## config.mk

```make
export PLATFORM = asap7
export DESIGN_NAME = lp_tree_deserializer_flat
export DESIGN_NICKNAME = d
export VERILOG_FILES = /design/src/rtl/lp_serdes_pkg.sv /design/src/rtl/lp_tree_deserializer_if.sv /design/src/rtl/lp_sync_detect.sv /design/src/rtl/lp_tree_deserializer.sv /design/src/flat_wrapper.sv
export SDC_FILE = /design/constraint.sdc
export NUM_CORES = 1
export LEC_CHECK = 0
export BUFFER_PORTS_ARGS = -buffer_cell BUFx2_ASAP7_75t_R
export CORE_ASPECT_RATIO = 1.75
export CORE_MARGIN = 1.2
export CORE_UTILIZATION = 45
export CORNER = BC
export CTS_CLUSTER_SIZE = 40
export DETAILED_ROUTE_END_ITERATION = 10
export GPL_ROUTABILITY_DRIVEN = 1
export MAX_ROUTING_LAYER = M5
export PLACE_DENSITY = 0.73
export SKIP_LAST_GASP = 1
export SLEW_MARGIN = 10
export SYNTH_ARGS = -nofsm -noshare
export SYNTH_HDL_FRONTEND = slang
export SYNTH_HIERARCHICAL = 1
export SYNTH_MINIMUM_KEEP_SIZE = 0
export SYNTH_SLANG_ARGS = --single-unit
```

## constraint.sdc

```tcl
# times in ps, capacitances in fF
create_clock -name CLK -period 240 [get_ports CLK]
set_input_delay 36 -clock CLK [delete_from_list [all_inputs] [get_ports CLK]]
set_output_delay 36 -clock CLK [all_outputs]
set_load 5 [all_outputs]
```

## src/rtl/lp_serdes_pkg.sv

```systemverilog
// -----------------------------------------------------------------------------
// lp_serdes_pkg
//   Definitions shared by the lp_tree serializer/deserializer pair and their
//   benches: default word width, default alignment pattern and the FSM states
//   of the deserializer.
// -----------------------------------------------------------------------------
package lp_serdes_pkg;

   localparam int unsigned         LP_WIDTH     = 16;
   localparam logic [LP_WIDTH-1:0] LP_SYNC_WORD = 16'hF00F;

   typedef enum logic {
      HUNT = 1'b0,
      LOCK = 1'b1
   } lp_state_e;

endpackage

```

## src/rtl/lp_tree_deserializer_if.sv

```systemverilog
// -----------------------------------------------------------------------------
// lp_tree_deserializer_if
//   Serial input and recovered-word outputs of lp_tree_deserializer.
//   master : stream source / result consumer (drives SERIAL_IN)
//   slave  : the deserializer (drives PAR_OUT, PAR_VALID, IS_SYNC, LOCKED,
//            LOCK_LOST)
// -----------------------------------------------------------------------------
interface lp_tree_deserializer_if
   import lp_serdes_pkg::*;
#(
   parameter int unsigned WIDTH = LP_WIDTH
);

   logic             SERIAL_IN;
   logic [WIDTH-1:0] PAR_OUT;
   logic             PAR_VALID;
   logic             IS_SYNC;
   logic             LOCKED;
   logic             LOCK_LOST;

   modport master (
      output SERIAL_IN,
      input  PAR_OUT, PAR_VALID, IS_SYNC, LOCKED, LOCK_LOST
   );

   modport slave (
      input  SERIAL_IN,
      output PAR_OUT, PAR_VALID, IS_SYNC, LOCKED, LOCK_LOST
   );

endinterface

```

## src/rtl/lp_sync_detect.sv

```systemverilog
// -----------------------------------------------------------------------------
// lp_sync_detect
//   WIDTH-bit shift register (new bit enters at the LSB) plus a comparator of
//   the post-shift value against SYNC_WORD.
//   clk, rst  : clock, synchronous active-high reset
//   serial_in : incoming bit
//   shifted   : shift register contents including the current bit
//   match     : shifted == SYNC_WORD
// -----------------------------------------------------------------------------
module lp_sync_detect #(
   parameter int unsigned     WIDTH     = 16,
   parameter logic [WIDTH-1:0] SYNC_WORD = 16'hF00F
) (
   input  logic             clk,
   input  logic             rst,
   input  logic             serial_in,
   output logic [WIDTH-1:0] shifted,
   output logic             match
);

   logic [WIDTH-1:0] sr_q;
   logic [WIDTH-1:0] sr_d;

   always_comb begin
      shifted = {sr_q[WIDTH-2:0], serial_in};
      sr_d    = shifted;
      match   = (shifted == SYNC_WORD);
   end

   // Reset has priority, so bits presented during reset never get in.
   always_ff @(posedge clk) begin
      if (rst) sr_q <= '0;
      else     sr_q <= sr_d;
   end

endmodule

```

## src/rtl/lp_tree_deserializer.sv

```systemverilog
// -----------------------------------------------------------------------------
// lp_tree_deserializer
//   Recovers WIDTH-bit words from an MSB-first serial stream. HUNT searches
//   every bit position for SYNC_WORD; LOCK then slices words on the found
//   boundary and drops back to HUNT if more than MAX_GAP data words pass
//   without a sync word.
//   CLK, RESET : clock, synchronous active-high reset
//   bus        : SERIAL_IN in; PAR_OUT, PAR_VALID, IS_SYNC, LOCKED, LOCK_LOST out
// -----------------------------------------------------------------------------
module lp_tree_deserializer
   import lp_serdes_pkg::*;
#(
   parameter int unsigned      WIDTH     = LP_WIDTH,
   parameter logic [WIDTH-1:0] SYNC_WORD = LP_SYNC_WORD,
   parameter int unsigned      MAX_GAP   = 8
) (
   input  logic                   CLK,
   input  logic                   RESET,
   lp_tree_deserializer_if.slave  bus
);

   localparam int unsigned CNT_W = $clog2(WIDTH);
   localparam int unsigned GAP_W = $clog2(MAX_GAP + 2);
   localparam logic [CNT_W-1:0] LAST_BIT = CNT_W'(WIDTH - 1);
   localparam logic [GAP_W-1:0] GAP_MAX  = GAP_W'(MAX_GAP);

   logic [WIDTH-1:0] shifted;
   logic             match;

   lp_sync_detect #(
      .WIDTH     (WIDTH),
      .SYNC_WORD (SYNC_WORD)
   ) u_sync_detect (
      .clk       (CLK),
      .rst       (RESET),
      .serial_in (bus.SERIAL_IN),
      .shifted   (shifted),
      .match     (match)
   );

   lp_state_e        state_q,     state_d;
   logic [CNT_W-1:0] bit_cnt_q,   bit_cnt_d;
   logic [GAP_W-1:0] gap_cnt_q,   gap_cnt_d;
   logic [WIDTH-1:0] par_out_q,   par_out_d;
   logic             par_valid_q, par_valid_d;
   logic             is_sync_q,   is_sync_d;
   logic             lock_lost_q, lock_lost_d;

   always_comb begin
      state_d     = state_q;
      bit_cnt_d   = bit_cnt_q;
      gap_cnt_d   = gap_cnt_q;
      par_out_d   = par_out_q;
      par_valid_d = 1'b0;
      is_sync_d   = 1'b0;
      lock_lost_d = 1'b0;

      case (state_q)
         HUNT: begin
            if (match) begin
               state_d   = LOCK;
               bit_cnt_d = '0;
               gap_cnt_d = '0;
            end
         end
         LOCK: begin
            if (bit_cnt_q == LAST_BIT) begin
               bit_cnt_d = '0;
               if (match) begin
                  gap_cnt_d   = '0;
                  par_out_d   = shifted;
                  par_valid_d = 1'b1;
                  is_sync_d   = 1'b1;
               end else if (gap_cnt_q == GAP_MAX) begin
                  // This word would push the gap past MAX_GAP: drop it and re-hunt.
                  state_d     = HUNT;
                  gap_cnt_d   = '0;
                  lock_lost_d = 1'b1;
               end else begin
                  gap_cnt_d   = gap_cnt_q + 1'b1;
                  par_out_d   = shifted;
                  par_valid_d = 1'b1;
               end
            end else begin
               bit_cnt_d = bit_cnt_q + 1'b1;
            end
         end
      endcase
   end

   always_ff @(posedge CLK) begin
      if (RESET) begin
         state_q     <= HUNT;
         bit_cnt_q   <= '0;
         gap_cnt_q   <= '0;
         par_out_q   <= '0;
         par_valid_q <= 1'b0;
         is_sync_q   <= 1'b0;
         lock_lost_q <= 1'b0;
      end else begin
         state_q     <= state_d;
         bit_cnt_q   <= bit_cnt_d;
         gap_cnt_q   <= gap_cnt_d;
         par_out_q   <= par_out_d;
         par_valid_q <= par_valid_d;
         is_sync_q   <= is_sync_d;
         lock_lost_q <= lock_lost_d;
      end
   end

   assign bus.PAR_OUT   = par_out_q;
   assign bus.PAR_VALID = par_valid_q;
   assign bus.IS_SYNC   = is_sync_q;
   assign bus.LOCKED    = (state_q == LOCK);
   assign bus.LOCK_LOST = lock_lost_q;

endmodule

```

## src/flat_wrapper.sv

```systemverilog
// flat-port wrapper written by rule: the top's interface ports become plain ports
module lp_tree_deserializer_flat import lp_serdes_pkg::*;
#(
   parameter int unsigned      WIDTH     = LP_WIDTH,
   parameter logic [WIDTH-1:0] SYNC_WORD = LP_SYNC_WORD,
   parameter int unsigned      MAX_GAP   = 8
)
  (CLK, RESET, bus_SERIAL_IN, bus_PAR_OUT, bus_PAR_VALID, bus_IS_SYNC, bus_LOCKED, bus_LOCK_LOST);
  lp_tree_deserializer_if #(.WIDTH(WIDTH)) bus_i ();
  input  logic CLK;
  input  logic RESET;
  input wire logic [$bits(bus_i.SERIAL_IN)-1:0] bus_SERIAL_IN;
  output wire logic [$bits(bus_i.PAR_OUT)-1:0] bus_PAR_OUT;
  output wire logic [$bits(bus_i.PAR_VALID)-1:0] bus_PAR_VALID;
  output wire logic [$bits(bus_i.IS_SYNC)-1:0] bus_IS_SYNC;
  output wire logic [$bits(bus_i.LOCKED)-1:0] bus_LOCKED;
  output wire logic [$bits(bus_i.LOCK_LOST)-1:0] bus_LOCK_LOST;
  assign bus_i.SERIAL_IN = bus_SERIAL_IN;
  assign bus_PAR_OUT = bus_i.PAR_OUT;
  assign bus_PAR_VALID = bus_i.PAR_VALID;
  assign bus_IS_SYNC = bus_i.IS_SYNC;
  assign bus_LOCKED = bus_i.LOCKED;
  assign bus_LOCK_LOST = bus_i.LOCK_LOST;
  lp_tree_deserializer #(.WIDTH(WIDTH), .SYNC_WORD(SYNC_WORD), .MAX_GAP(MAX_GAP)) u_core (.CLK(CLK), .RESET(RESET), .bus(bus_i));
endmodule
```

== After elaboration in Yosys (flattened, before gate mapping) ==
Cells that the tools add are included.

* Register bits after elaboration: 43
* Bits in latches: 0
* Bits in writable memories: 0
* Bits in read-only memories: 0
* Input port bits: 3
* Output and inout bits: 20
* Logic and storage cells: 37
* Memories: 0

* $add $sub $neg: 2
* Multiply operators: 0
* Div/mod/pow operators: 0
* $lt $le $gt $ge: 0
* Equality and inequality tests: 6
* Shift-type cells: 0
* Muxes and demuxes: 15
* Bitwise operators: 2
* Reductions and logical operators: 4

{| class="wikitable"
|+ Operator list
! kind !! count
|-
| $mux 16 || 2
|-
| $mux 4 || 5
|-
| $eq 16x16->1 const B || 1
|-
| $pmux 4 s2 || 2
|-
| $add 4x1->4 const B || 2
|-
| $eq 4x4->1 const B || 2
|-
| $mux 1 || 5
|-
| $ne 2x1->1 const B || 2
|-
| $reduce_or 4->1 || 1
|-
| $reduce_and 3->1 || 1
|-
| $reduce_or 3->1 || 1
|-
| $ne 2x2->1 const B || 1
|-
| $not 1->1 || 2
|-
| $pmux 1 s2 || 1
|-
| $reduce_and 2->1 || 1
|}

== Depth between registers and ports, before layout ==
Gate-level depths: netlist of the first run.

* Depth in word-level cells: 5
* Depth in mapped cells: 8
* Mapped depth without buffers: 7

== Hierarchy ==
The synthesis of the first run kept the hierarchy.

{| class="wikitable"
|+ By module, submodules not included
! module !! instances !! cells each !! area an instance (um^2) !! sequential area each (um^2)
|-
| lp_tree_deserializer || 1 || 142 || 18.356 || 8.165
|-
| lp_sync_detect || 1 || 54 || 7.144 || 4.374
|}

== Least setup slack after synthesis of the first run ==
No wires, ideal clock.

* Path type: register to register
* From: register u_core.u_sync_detect.sr_q[7]
* To: register u_core.gap_cnt_q[0]
* Library setup time: 15.0 ps
* Data arrival time: 216.1 ps
* Required time: 225.0 ps
* Slack: 8.9 ps
* Cell stages (with the launch flop): 9
* Buffers on the path: 1
* Period minus slack after synthesis: 231.1 ps
* Cell sequence: DFFHQNx1 > AND4x1 > AND5x1 > AND3x2 > BUFx2 > NAND2x1 > NAND2x1 > AND4x2 > OA21x2

* Cells in the longest elaborated chain, start to end: 4
* Elaborated cells on any way between the ends: 6
* Those cells by class: 2 x eq/ne; 3 x mux; 1 x reduce/logical

{| class="wikitable"
|+ Ends and longest elaborated chain
! what !! RTL line !! source
|-
| start: declaration || lp_sync_detect.sv:21 || <nowiki>logic [WIDTH-1:0] sr_q;</nowiki>
|-
| start signal: assignment || lp_sync_detect.sv:33 || <nowiki>else sr_q <= sr_d;</nowiki>
|-
| $eq 16x16->1 (*) || lp_sync_detect.sv:27 || <nowiki>match = (shifted == SYNC_WORD);</nowiki>
|-
| net u_core.match || lp_tree_deserializer.sv:28 || <nowiki>logic match;</nowiki>
|-
| $mux 4 || lp_tree_deserializer.sv:69 || <nowiki>if (match) begin</nowiki>
|-
| $mux 4 || lp_tree_deserializer.sv:67 || <nowiki>if (bit_cnt_q == LAST_BIT) begin</nowiki>
|-
| $pmux 4 s2 || lp_tree_deserializer.sv:58 || <nowiki>case (state_q)</nowiki>
|-
| end signal: assignment || lp_tree_deserializer.sv:103 || <nowiki>gap_cnt_q <= gap_cnt_d;</nowiki>
|-
| end: declaration || lp_tree_deserializer.sv:43 || <nowiki>logic [GAP_W-1:0] gap_cnt_q, gap_cnt_d;</nowiki>
|}

Mark *: on every way through the listed nets, which the timed path passes. The rest lies on a longest branch. The select of a mux whose other input is x is not followed.
A chain may end at the register's enable or synchronous reset.

== Final worst setup path of the first run ==
* From: register u_core.u_sync_detect.sr_q[7]
* To: register u_core.par_out_q[5] (netlist: u_core/bus.PAR_OUT[5])

* Cells in the longest elaborated chain, start to end: 3
* Elaborated cells on any way between the ends: 4
* Those cells by class: 2 x eq/ne; 1 x mux; 1 x reduce/logical

{| class="wikitable"
|+ Ends and longest elaborated chain
! what !! RTL line !! source
|-
| $eq 16x16->1 (*) || lp_sync_detect.sv:27 ||
|-
| net u_core.match || lp_tree_deserializer.sv:28 ||
|-
| $ne 2x1->1 (no line) || n/a ||
|-
| $reduce_and 3->1 (no line) || n/a ||
|-
| end signal: assignment || lp_tree_deserializer.sv:104 || <nowiki>par_out_q <= par_out_d;</nowiki>
|-
| end: declaration || lp_tree_deserializer.sv:44 || <nowiki>logic [WIDTH-1:0] par_out_q, par_out_d;</nowiki>
|}

Mark *: on every way through the listed nets, which the timed path passes. The rest lies on a longest branch.

==> impl_results.md, run 1 <==
- Outcome: completed
- Comb power frac: 0.023
- DRT iter0 DRCs: 36
- Period utilization: 0.924
- Crit Path Category: reg -> reg
- Max Buffers Root-to-Sink: 2
- Net Sw Power: 86.8 uW
- Worst path buffer plus inverter count: 0
- CP max FO: 16
- Yosys top cell by area: DFFHQNx1
- XOR/XNOR share of the synthesized area: 0.0126
- Post-CTS Setup Bufs: 0
- Max-slew violation count: 0
- P_int: 305 uW
- Area delta synth->final: 13.6%
- Avg Synthesized Cell Area: 0.130 sq um
- Synth warn: 34
- Area share of and/or/nand/nor cells after synthesis: 0.186
- Worst-margin pin slew: 98.6 ps
- Leakage: 18.4 nW
- Starting density of the core: 0.467
- Final ANT Viol Nets: 0
- Mapped Nets: 199
- Number of synthesized register bits: 43
- Largest net degree at the start of global routing: 24
- Die Span X: 8.09 microns
- Max-cap viol count: 0
- Root Driver: BUFx2
- Synth cell count leaders: DFFHQNx1 (43), INVx1 (42), NOR2x1 (19)
- Startpoint Class: flip-flop
- Dpl cell area: 28.5 sq um
- Synthesized instance count: 196
- Fin. Hold Viols: 0
- Core area: 54.6 sq um
- Flop pwr share: 0.689
- Drt drc: 0
- Overall routed net length: 422 microns
- Routed vias/inst: 5.61
- Adder-cell share of the synthesized area: 0
- Clock power share: 0.288
- Routed len/inst: 1.46 microns
- Post-synthesis sequential area ratio: 0.492
- Net Sw Frac: 0.221
- Crit path largest cell delay: 48 ps
- N_diodes: 0
- Arr. time, crit path: 260 ps
- PortBufs: 22
- Fmax: 4510 MHz
- Worst path cell trace: AND4x1 > AND5x1 > AND3x2 > OR4x2 > NAND2x1 > OA211x2
- Finished Cell Area: 29.0 sq um
- Clk Latency, worst-skew pair: 38 ps
- Vias: 1620
- CTS tree: done
- DIE HEIGHT: 12.4 microns
- Slew HR: 0.692
- Post-synth top area share: 0.492
- Routability cong.: 0.481
- CTS Sinks: 43
- Final #Nets: 221
- Post-synthesis compound-gate area fraction: 0.188
- CTS H-tree lvls: 2
- Power per cell area: 13500 nW/um^2
- TritonRoute pass-1 iters: 2
- Largest family of logic cells by synthesized area: compound AO/OA/AOI/OAI gates
- Final setup fails: 0
- CTS Buf Count: 5
- Total track usage: 0.0694
- Final min period: 222 ps
- Ys async rst share: 0
- Clock skew: 3.26 ps
- Peak VDD IR: 5.90 mV
- Post-CTS Hold Buffers: 0
- CP delay by family, top: simple AND/OR/NAND/NOR gates
- Hold Crit Class: in -> reg
- Capturing element type of the critical path: flip-flop
- Rows: 36
- Clock transition at the registers of the reported paths: 26 ps
- GRT overflow: 0
- CP max-delay cell: DFFHQNx1
- First-pass GRT wire length: 693 microns
- Share of layout cells above drive strength 1: 0.318
- Cell Area, Synth: 25.5 sq um
- Count of cell types in the netlist: 31
- Vias in the first global route: 1572
- Count leader, synth: DFFHQNx1
- Post-CTS sizing: 0
- Die area: 100 sq um
- Hpwl dp: 317 microns
- Top cells by area, synth: DFFHQNx1 (49%), OA211x2 (7.3%), INVx1 (7.2%)
- # IOs: 23
- RSZ-0062 raised after global routing: no
- Setup TNS: 0 ps
- Main synth FF type: DFFHQNx1
- Required @ worst endpoint: 278 ps
==> worst reg2reg max path: stages, from the launching register on <==
cell and delay [ps]:
DFFHQNx1 48, AND4x1 24, AND5x1 30, AND3x2 31
OR4x2 21, NAND2x1 29, OA211x2 38
==> state kept, by name, indices dropped and copies added (netlist names) <==
signal / count
u_core/bit_cnt_q: 4
u_core/bus.IS_SYNC: 1
u_core/bus.LOCKED: 1
u_core/bus.LOCK_LOST: 1
u_core/bus.PAR_OUT: 16
u_core/bus.PAR_VALID: 1
u_core/gap_cnt_q: 4
u_core/u_sync_detect/sr_q: 15
==> cells in the final DEF, fill, tap and decap left out, drive strengths merged <==
master,n
INV,43
OR3,7
AND4,4
OR4,4
AND2,1
AOI211,1
AO21,17
OAI21,1
AO32,1
AND5,1
DFFHQN,43
OA21,5
OR5,1
AO33,2
BUF,34
XNOR2,2
AND3,4
NOR2,20
OR2,2
NAND2,6
AOI21,2
OA211,16
==> per-layer routing <==
layer / GRT usage / vias to the layer above / routed length (microns)
M1: - / 676 / -
M5: 0.0255 / 0 / 23
M7: - / - / 0
M4: 0.0137 / 24 / 14
M3: 0.122 / 62 / 235
M2: 0.0959 / 858 / 148
M6: - / 0 / 0
==> power by group through the flow <==
stage	Combinational, mW	Clock, mW	Sequential [mW]
floorplan	0.00850	0	0.281
global placement	0.00904	0	0.281
detailed placement	0.00908	0	0.281
CTS	0.00909	0.114	0.270
global route	0.00955	0.120	0.270
finish	0.00904	0.113	0.270
==> logic make-up (layout without fill, tap and decap cells) <==
group / after synthesis / after routing
and+or+nand+nor: 50 / 50
DFF: 43 / 43
xor gates and xnor gates: 2 / 2
buffers and inverters: 56 / 77
AOI/OAI and AO/OA: 45 / 45
==> final timing paths <==
| path | cells after the start | startpoint | slack (ps) | end |
|---|---|---|---|---|
| max | 6 | u_core/u_sync_detect/sr_q[7]$_SDFF_PP0_ | 18 | u_core/bus.PAR_OUT[5]$_SDFFE_PP0P_ |
| min | 2 | bus_SERIAL_IN | 11 | u_core/u_sync_detect/sr_q[0]$_SDFF_PP0_ |
| max reg2reg | 6 | u_core/u_sync_detect/sr_q[7]$_SDFF_PP0_ | 18 | u_core/bus.PAR_OUT[5]$_SDFFE_PP0P_ |
| min reg2reg | 1 | u_core/u_sync_detect/sr_q[1]$_SDFF_PP0_ | 38 | u_core/u_sync_detect/sr_q[2]$_SDFF_PP0_ |
==> layout make-up <==
cell class	count	area, sq um
tap	72	2.10
timing repair buffer	28	2.13
sequential	43	12.5
fill	325	25.6
multi-input combinational	97	9.87
inverter	43	1.90
clock buffer	6	0.437
==> metrics by stage <==
step           hold WS [ps]  setup slack (ps)  power, mW  utilization  cells
4_1_cts                10.1              18.5      0.393        0.531    289
2_1_floorplan          35.8              8.88      0.289            -    196
6_report               11.0              18.3      0.392        0.531    289
3_3_place_gp           36.7              10.7      0.290        0.523    283
5_1_grt                9.03              11.6      0.399        0.531    289
3_5_place_dp           36.7              9.26      0.290        0.523    283
No activity file was read; power rests on OpenSTA's default activity.
==> run 2: changes to the inputs <==
Settings changed: PLACE_DENSITY 0.73 to 0.66.
==> run 2 against run 1 <==
Global-route usage is essentially flat. Cell area grew 2.6%. Combinational power shrank 0.9%. Power grew 24%. First-iteration DRC count shrank 42%. Routed wire length grew 0.47%. Cell count grew 1.0%. Critical endpoint is now u_core/gap_cnt_q[0]$_SDFFE_PP0P_. Critical path depth grew 1. Die area is the same.
==> impl_results.md, run 2 (same netlist as run 1, synthesis figures left out) <==
- Vias: 1597
- Critical Path Start: u_core/u_sync_detect/sr_q[5]$_SDFF_PP0_
- Final hold slack: 8.37 ps
- Final ANT Viol Nets: 0
- Max-slew violation count: 0
- Most crowded layer after global routing: M3
- M4 track demand over resource: 0.0174
- Routed len/inst: 1.45 microns
- Clk Latency, worst-skew pair: 40 ps
- Clock skew: 4.38 ps
- RSZ-0062 raised after global routing: no
- Filler cells: 327
- Routing usage on M2: 0.0972
- PortBufs: 22
- Startpoint Class: flip-flop
- Leakage: 19.2 nW
- # IOs: 23
- Worst-margin pin slew: 99.6 ps
- Outcome: completed
- Rows: 36
- Dpl cells: 284
- Routed vias/inst: 5.47
- First-pass GRT wire length: 692 microns
- Dpl cell area: 28.6 sq um
- Largest net degree at the start of global routing: 24
- Required @ worst endpoint: 272 ps
- Post-CTS sizing: 0
- Die Span X: 8.09 microns
- Share of layout cells above drive strength 1: 0.327
- Drt drc: 0
- Die area: 100 sq um
- Commonest non-fill, non-tap cell in the layout: DFFHQNx1
- DIE HEIGHT: 12.4 microns
- Starting density of the core: 0.467
- Finished Cell Area: 29.7 sq um
- Final #Nets: 222
- TritonRoute pass-1 iters: 2
- Final min period: 217 ps
- Overall routed net length: 424 microns
- Hold wc startpoint: bus_SERIAL_IN
- Fmax: 4610 MHz
- Hpwl dp: 314 microns
- GRT overflow: 0
- Setup TNS: 0 ps
- DRT iter0 DRCs: 21
- Crit Path Category: reg -> reg
- CTS Buf Count: 5
- Peak VDD IR: 9.66 mV
- Wire length on M4: 20 microns
- Clock transition at the registers of the reported paths: 30 ps
- Final setup fails: 0
- CTS tree: done
- Vias in the first global route: 1554
- M3 Wirelength: 235 microns
- Capturing element type of the critical path: flip-flop
- Slew HR: 0.689
- N_diodes: 0
- Post-CTS Setup Bufs: 0
- CP max FO: 6
- Max-cap viol count: 0
- Max Buffers Root-to-Sink: 2
- Area delta synth->final: 16.6%
- Number of flip-flops under the largest register name: 16
- Core area: 54.6 sq um
- Arr. time, crit path: 249 ps
- GR Util M3: 0.121
- Routability cong.: 0.487
- Reg2reg start: u_core/u_sync_detect/sr_q[5]$_SDFF_PP0_
- Period utilization: 0.904
- Power per cell area: 16300 nW/um^2
- CTS H-tree lvls: 2
- Wl on M2: 148 microns
- Post-CTS Hold Buffers: 0
- CTS Sinks: 43
- Root Driver: BUFx2
- Fin cells: 292
- Fin. Hold Viols: 0
- Commonest cells after routing, fill and taps aside: DFFHQNx1 (43), INVx1 (42), BUFx2 (28)
- Hold Crit Class: in -> reg
- Total track usage: 0.0697
-- run 2: worst paths after layout --
| kind | to | slack [ps] | cells after the start |
|---|---|---|---|
| worst max-delay path | u_core/gap_cnt_q[0]$_SDFFE_PP0P_ | 23 | 7 |
| worst min-delay path | u_core/u_sync_detect/sr_q[0]$_SDFF_PP0_ | 8 | 2 |
| worst max register to register | u_core/gap_cnt_q[0]$_SDFFE_PP0P_ | 23 | 7 |
| worst min register to register | u_core/u_sync_detect/sr_q[14]$_SDFF_PP0_ | 38 | 1 |
-- run 2: cell type report --
type | instances | area (sq um) | share of cell area
clock buffer | 8 | 1.11 | 0.0373
inverter | 43 | 1.90 | 0.0638
multi-input combinational | 97 | 9.87 | 0.332
sequential | 43 | 12.5 | 0.422
tap | 72 | 2.10 | 0.0706
timing repair buffer | 29 | 2.22 | 0.0745
-- run 2: routing by layer --
metal,vias to the layer above,share of wire
M1,680,-
M3,48,0.55
M7,-,0
M6,0,0
M2,850,0.35
M5,0,0.047
M4,19,0.047
-- run 2: power breakdown --
part | switching, mW | internal (mW)
clock | 0.0896 | 0.117
sequential | 0.000846 | 0.269
combinational | 0.00656 | 0.00239
total | 0.0970 | 0.389
-- run 2: per-stage QoR --
stage	total power [mW]	utilization	worst slack (ps)
finish	0.486	0.545	23.1
floorplan	0.289	-	8.88
CTS	0.487	0.545	23.8
global route	0.495	0.545	16.8
detailed placement	0.290	0.524	17.7
global placement	0.290	0.524	18.4
-- run 2: critical path, stage by stage (launching register included) --
cell and delay [ps]:
DFFHQNx1 49, AND4x1 24, AND5x1 31, AND3x2 26, NAND2x1 10, NAND2x1 22, AND4x2 30, OA21x2 16
==> run 3: changes to the inputs <==
Settings changed: ABC_CLOCK_PERIOD_IN_PS set to 240, PLACE_DENSITY 0.66 to 0.67.
==> run 3 against run 2 <==
Clock skew is 0.87 ps lower. Routed wire length is 0.94% lower. Flip-flop and latch count did not move. Power down 12%. Sequential share of layout area rose by 0.65 points. Combinational power about the same. Cell count decreased by 0.34%. Hold slack better by 1.6 ps. Utilization is 0.83 points lower. Via count up 0.19%. Largest power group unchanged.
==> impl_results.md, run 3 (same netlist as run 1, synthesis figures left out) <==
- Rows: 36
- Routed len/inst: 1.44 microns
- Area delta synth->final: 14.8%
- Final hold slack: 9.98 ps
- Required @ worst endpoint: 271 ps
- Power per cell area: 14600 nW/um^2
- Hold wc startpoint: bus_SERIAL_IN
- Share of layout cells above drive strength 1: 0.324
- Net Sw Power: 90.6 uW
- CP max-delay cell: DFFHQNx1
- Clock skew: 3.51 ps
- Max-slew violation count: 0
- N_diodes: 0
- Slew HR: 0.696
- Arr. time, crit path: 250 ps
- Most used cell, CP: NAND2x1
- Core area: 54.6 sq um
- GRT overflow: 0
- CTS Sinks: 43
- Total track usage: 0.0722
- Cells on Worst Hold Path: 2
- Worst path buffer plus inverter count: 0
- Fmax: 4580 MHz
- CP delay by family, top: simple AND/OR/NAND/NOR gates
- Final min period: 218 ps
- Setup TNS: 0 ps
- DRT iter0 DRCs: 31
- Leakage: 18.7 nW
- Largest net degree at the start of global routing: 24
- CP max FO: 7
- Post-CTS sizing: 0
- Outcome: completed
- WHS Endpoint: u_core/u_sync_detect/sr_q[0]$_SDFF_PP0_
- Flop pwr share: 0.629
- Starting density of the core: 0.467
- Overall routed net length: 420 microns
- Net Sw Frac: 0.211
- Die Span X: 8.09 microns
- Drt drc: 0
- PortBufs: 22
- Die area: 100 sq um
- RSZ-0062 raised after global routing: no
- Final WS setup: 21.5 ps
- Root Driver: BUFx2
- DIE HEIGHT: 12.4 microns
- Final ANT Viol Nets: 0
- Depth of the most critical reg-to-reg path: 7
- Max-cap viol count: 0
- Vias in the first global route: 1597
- Crit Path Category: reg -> reg
- Post-CTS Setup Bufs: 0
- Hold Crit Class: in -> reg
- Routability cong.: 0.495
- Finished Cell Area: 29.3 sq um
- Number of flip-flops under the largest register name: 16
- Final setup fails: 0
- Fin. Hold Viols: 0
- Vias: 1600
- Peak VDD IR: 6.61 mV
- Startpoint Class: flip-flop
- Worst reg2reg setup slack: 22 ps
- P_int: 338 uW
- Post-CTS Hold Buffers: 0
- Pwr Total: 429 uW
- Worst-margin pin slew: 97.2 ps
- Commonest non-fill, non-tap cell in the layout: DFFHQNx1
- CTS tree: done
- Final #Nets: 221
- Final Util: 0.536
- Clk Latency, worst-skew pair: 39 ps
- Reg-to-Reg End: u_core/gap_cnt_q[0]$_SDFFE_PP0P_
- First-pass GRT wire length: 713 microns
- Comb power frac: 0.021
- Dpl cells: 283
- Hpwl dp: 314 microns
- Capturing element type of the critical path: flip-flop
- Routed vias/inst: 5.50
- Worst path cell trace: AND4x1 > AND5x1 > AND3x2 > NAND2x1 > NAND2x1 > AND4x2 > OA21x2
- Commonest cells after routing, fill and taps aside: DFFHQNx1 (43), INVx1 (42), BUFx2 (29)
- CTS H-tree lvls: 2
- Period utilization: 0.910
- Max Buffers Root-to-Sink: 2
- CTS Buf Count: 5
- Clock transition at the registers of the reported paths: 27 ps
- Clock power share: 0.350
- Dpl cell area: 28.5 sq um
- # IOs: 23
- TritonRoute pass-1 iters: 2
- Fin cells: 291
- Post-Place Setup Slack: 16.1 ps
- Reg2reg start: u_core/u_sync_detect/sr_q[5]$_SDFF_PP0_
- Crit path largest cell delay: 48 ps
[run 3: changes by cell type in the layout (fill, tap and decap cells not counted)]
cell,delta
BUFx24,-1
BUFx3,-1
BUFx2,+1
[run 3: worst max-delay path by stage]
stage	end	start	slack [ps]	depth (start not counted)
global placement	u_core/gap_cnt_q[0]$_SDFFE_PP0P_	bus_SERIAL_IN	17	8
finish	u_core/gap_cnt_q[0]$_SDFFE_PP0P_	u_core/u_sync_detect/sr_q[5]$_SDFF_PP0_	22	7
detailed placement	u_core/gap_cnt_q[0]$_SDFFE_PP0P_	bus_SERIAL_IN	16	8
floorplan	u_core/gap_cnt_q[0]$_SDFFE_PP0P_	u_core/u_sync_detect/sr_q[7]$_SDFF_PP0_	9	8
CTS	u_core/gap_cnt_q[0]$_SDFFE_PP0P_	u_core/u_sync_detect/sr_q[5]$_SDFF_PP0_	22	7
global route	u_core/gap_cnt_q[0]$_SDFFE_PP0P_	u_core/u_sync_detect/sr_q[6]$_SDFF_PP0_	16	7
[run 3: area by class of cell]
type / instances / area, sq um
Fill cell: 303 / 25.3
Sequential cell: 43 / 12.5
Multi-Input combinational cell: 97 / 9.87
Timing Repair Buffer: 28 / 2.13
Tap cell: 72 / 2.10
Inverter: 43 / 1.90
Clock buffer: 8 / 0.744
[run 3: per-layer routing]
layer,GRT usage,up-vias,share of wire,routed length (microns)
M1,-,678,-,-
M2,0.101,845,0.36,150
M3,0.122,56,0.55,229
M4,0.0178,21,0.043,18
M5,0.0271,0,0.052,22
M6,-,0,0,0
M7,-,-,0,0
[run 3: worst register-to-register path: stages, from the launching register on]
cell and delay [ps]:
DFFHQNx1 48, AND4x1 24, AND5x1 30, AND3x2 26, NAND2x1 10, NAND2x1 25, AND4x2 32, OA21x2 16
[run 3: power by group through the flow]
| stage | logic (mW) | clock network (mW) | registers (mW) |
|---|---|---|---|
| after CTS | 0.00907 | 0.154 | 0.270 |
| after floorplan | 0.00850 | 0 | 0.281 |
| after global routing | 0.00962 | 0.160 | 0.270 |
| after global placement | 0.00907 | 0 | 0.281 |
| final | 0.00899 | 0.150 | 0.270 |
| after detailed placement | 0.00906 | 0 | 0.281 |
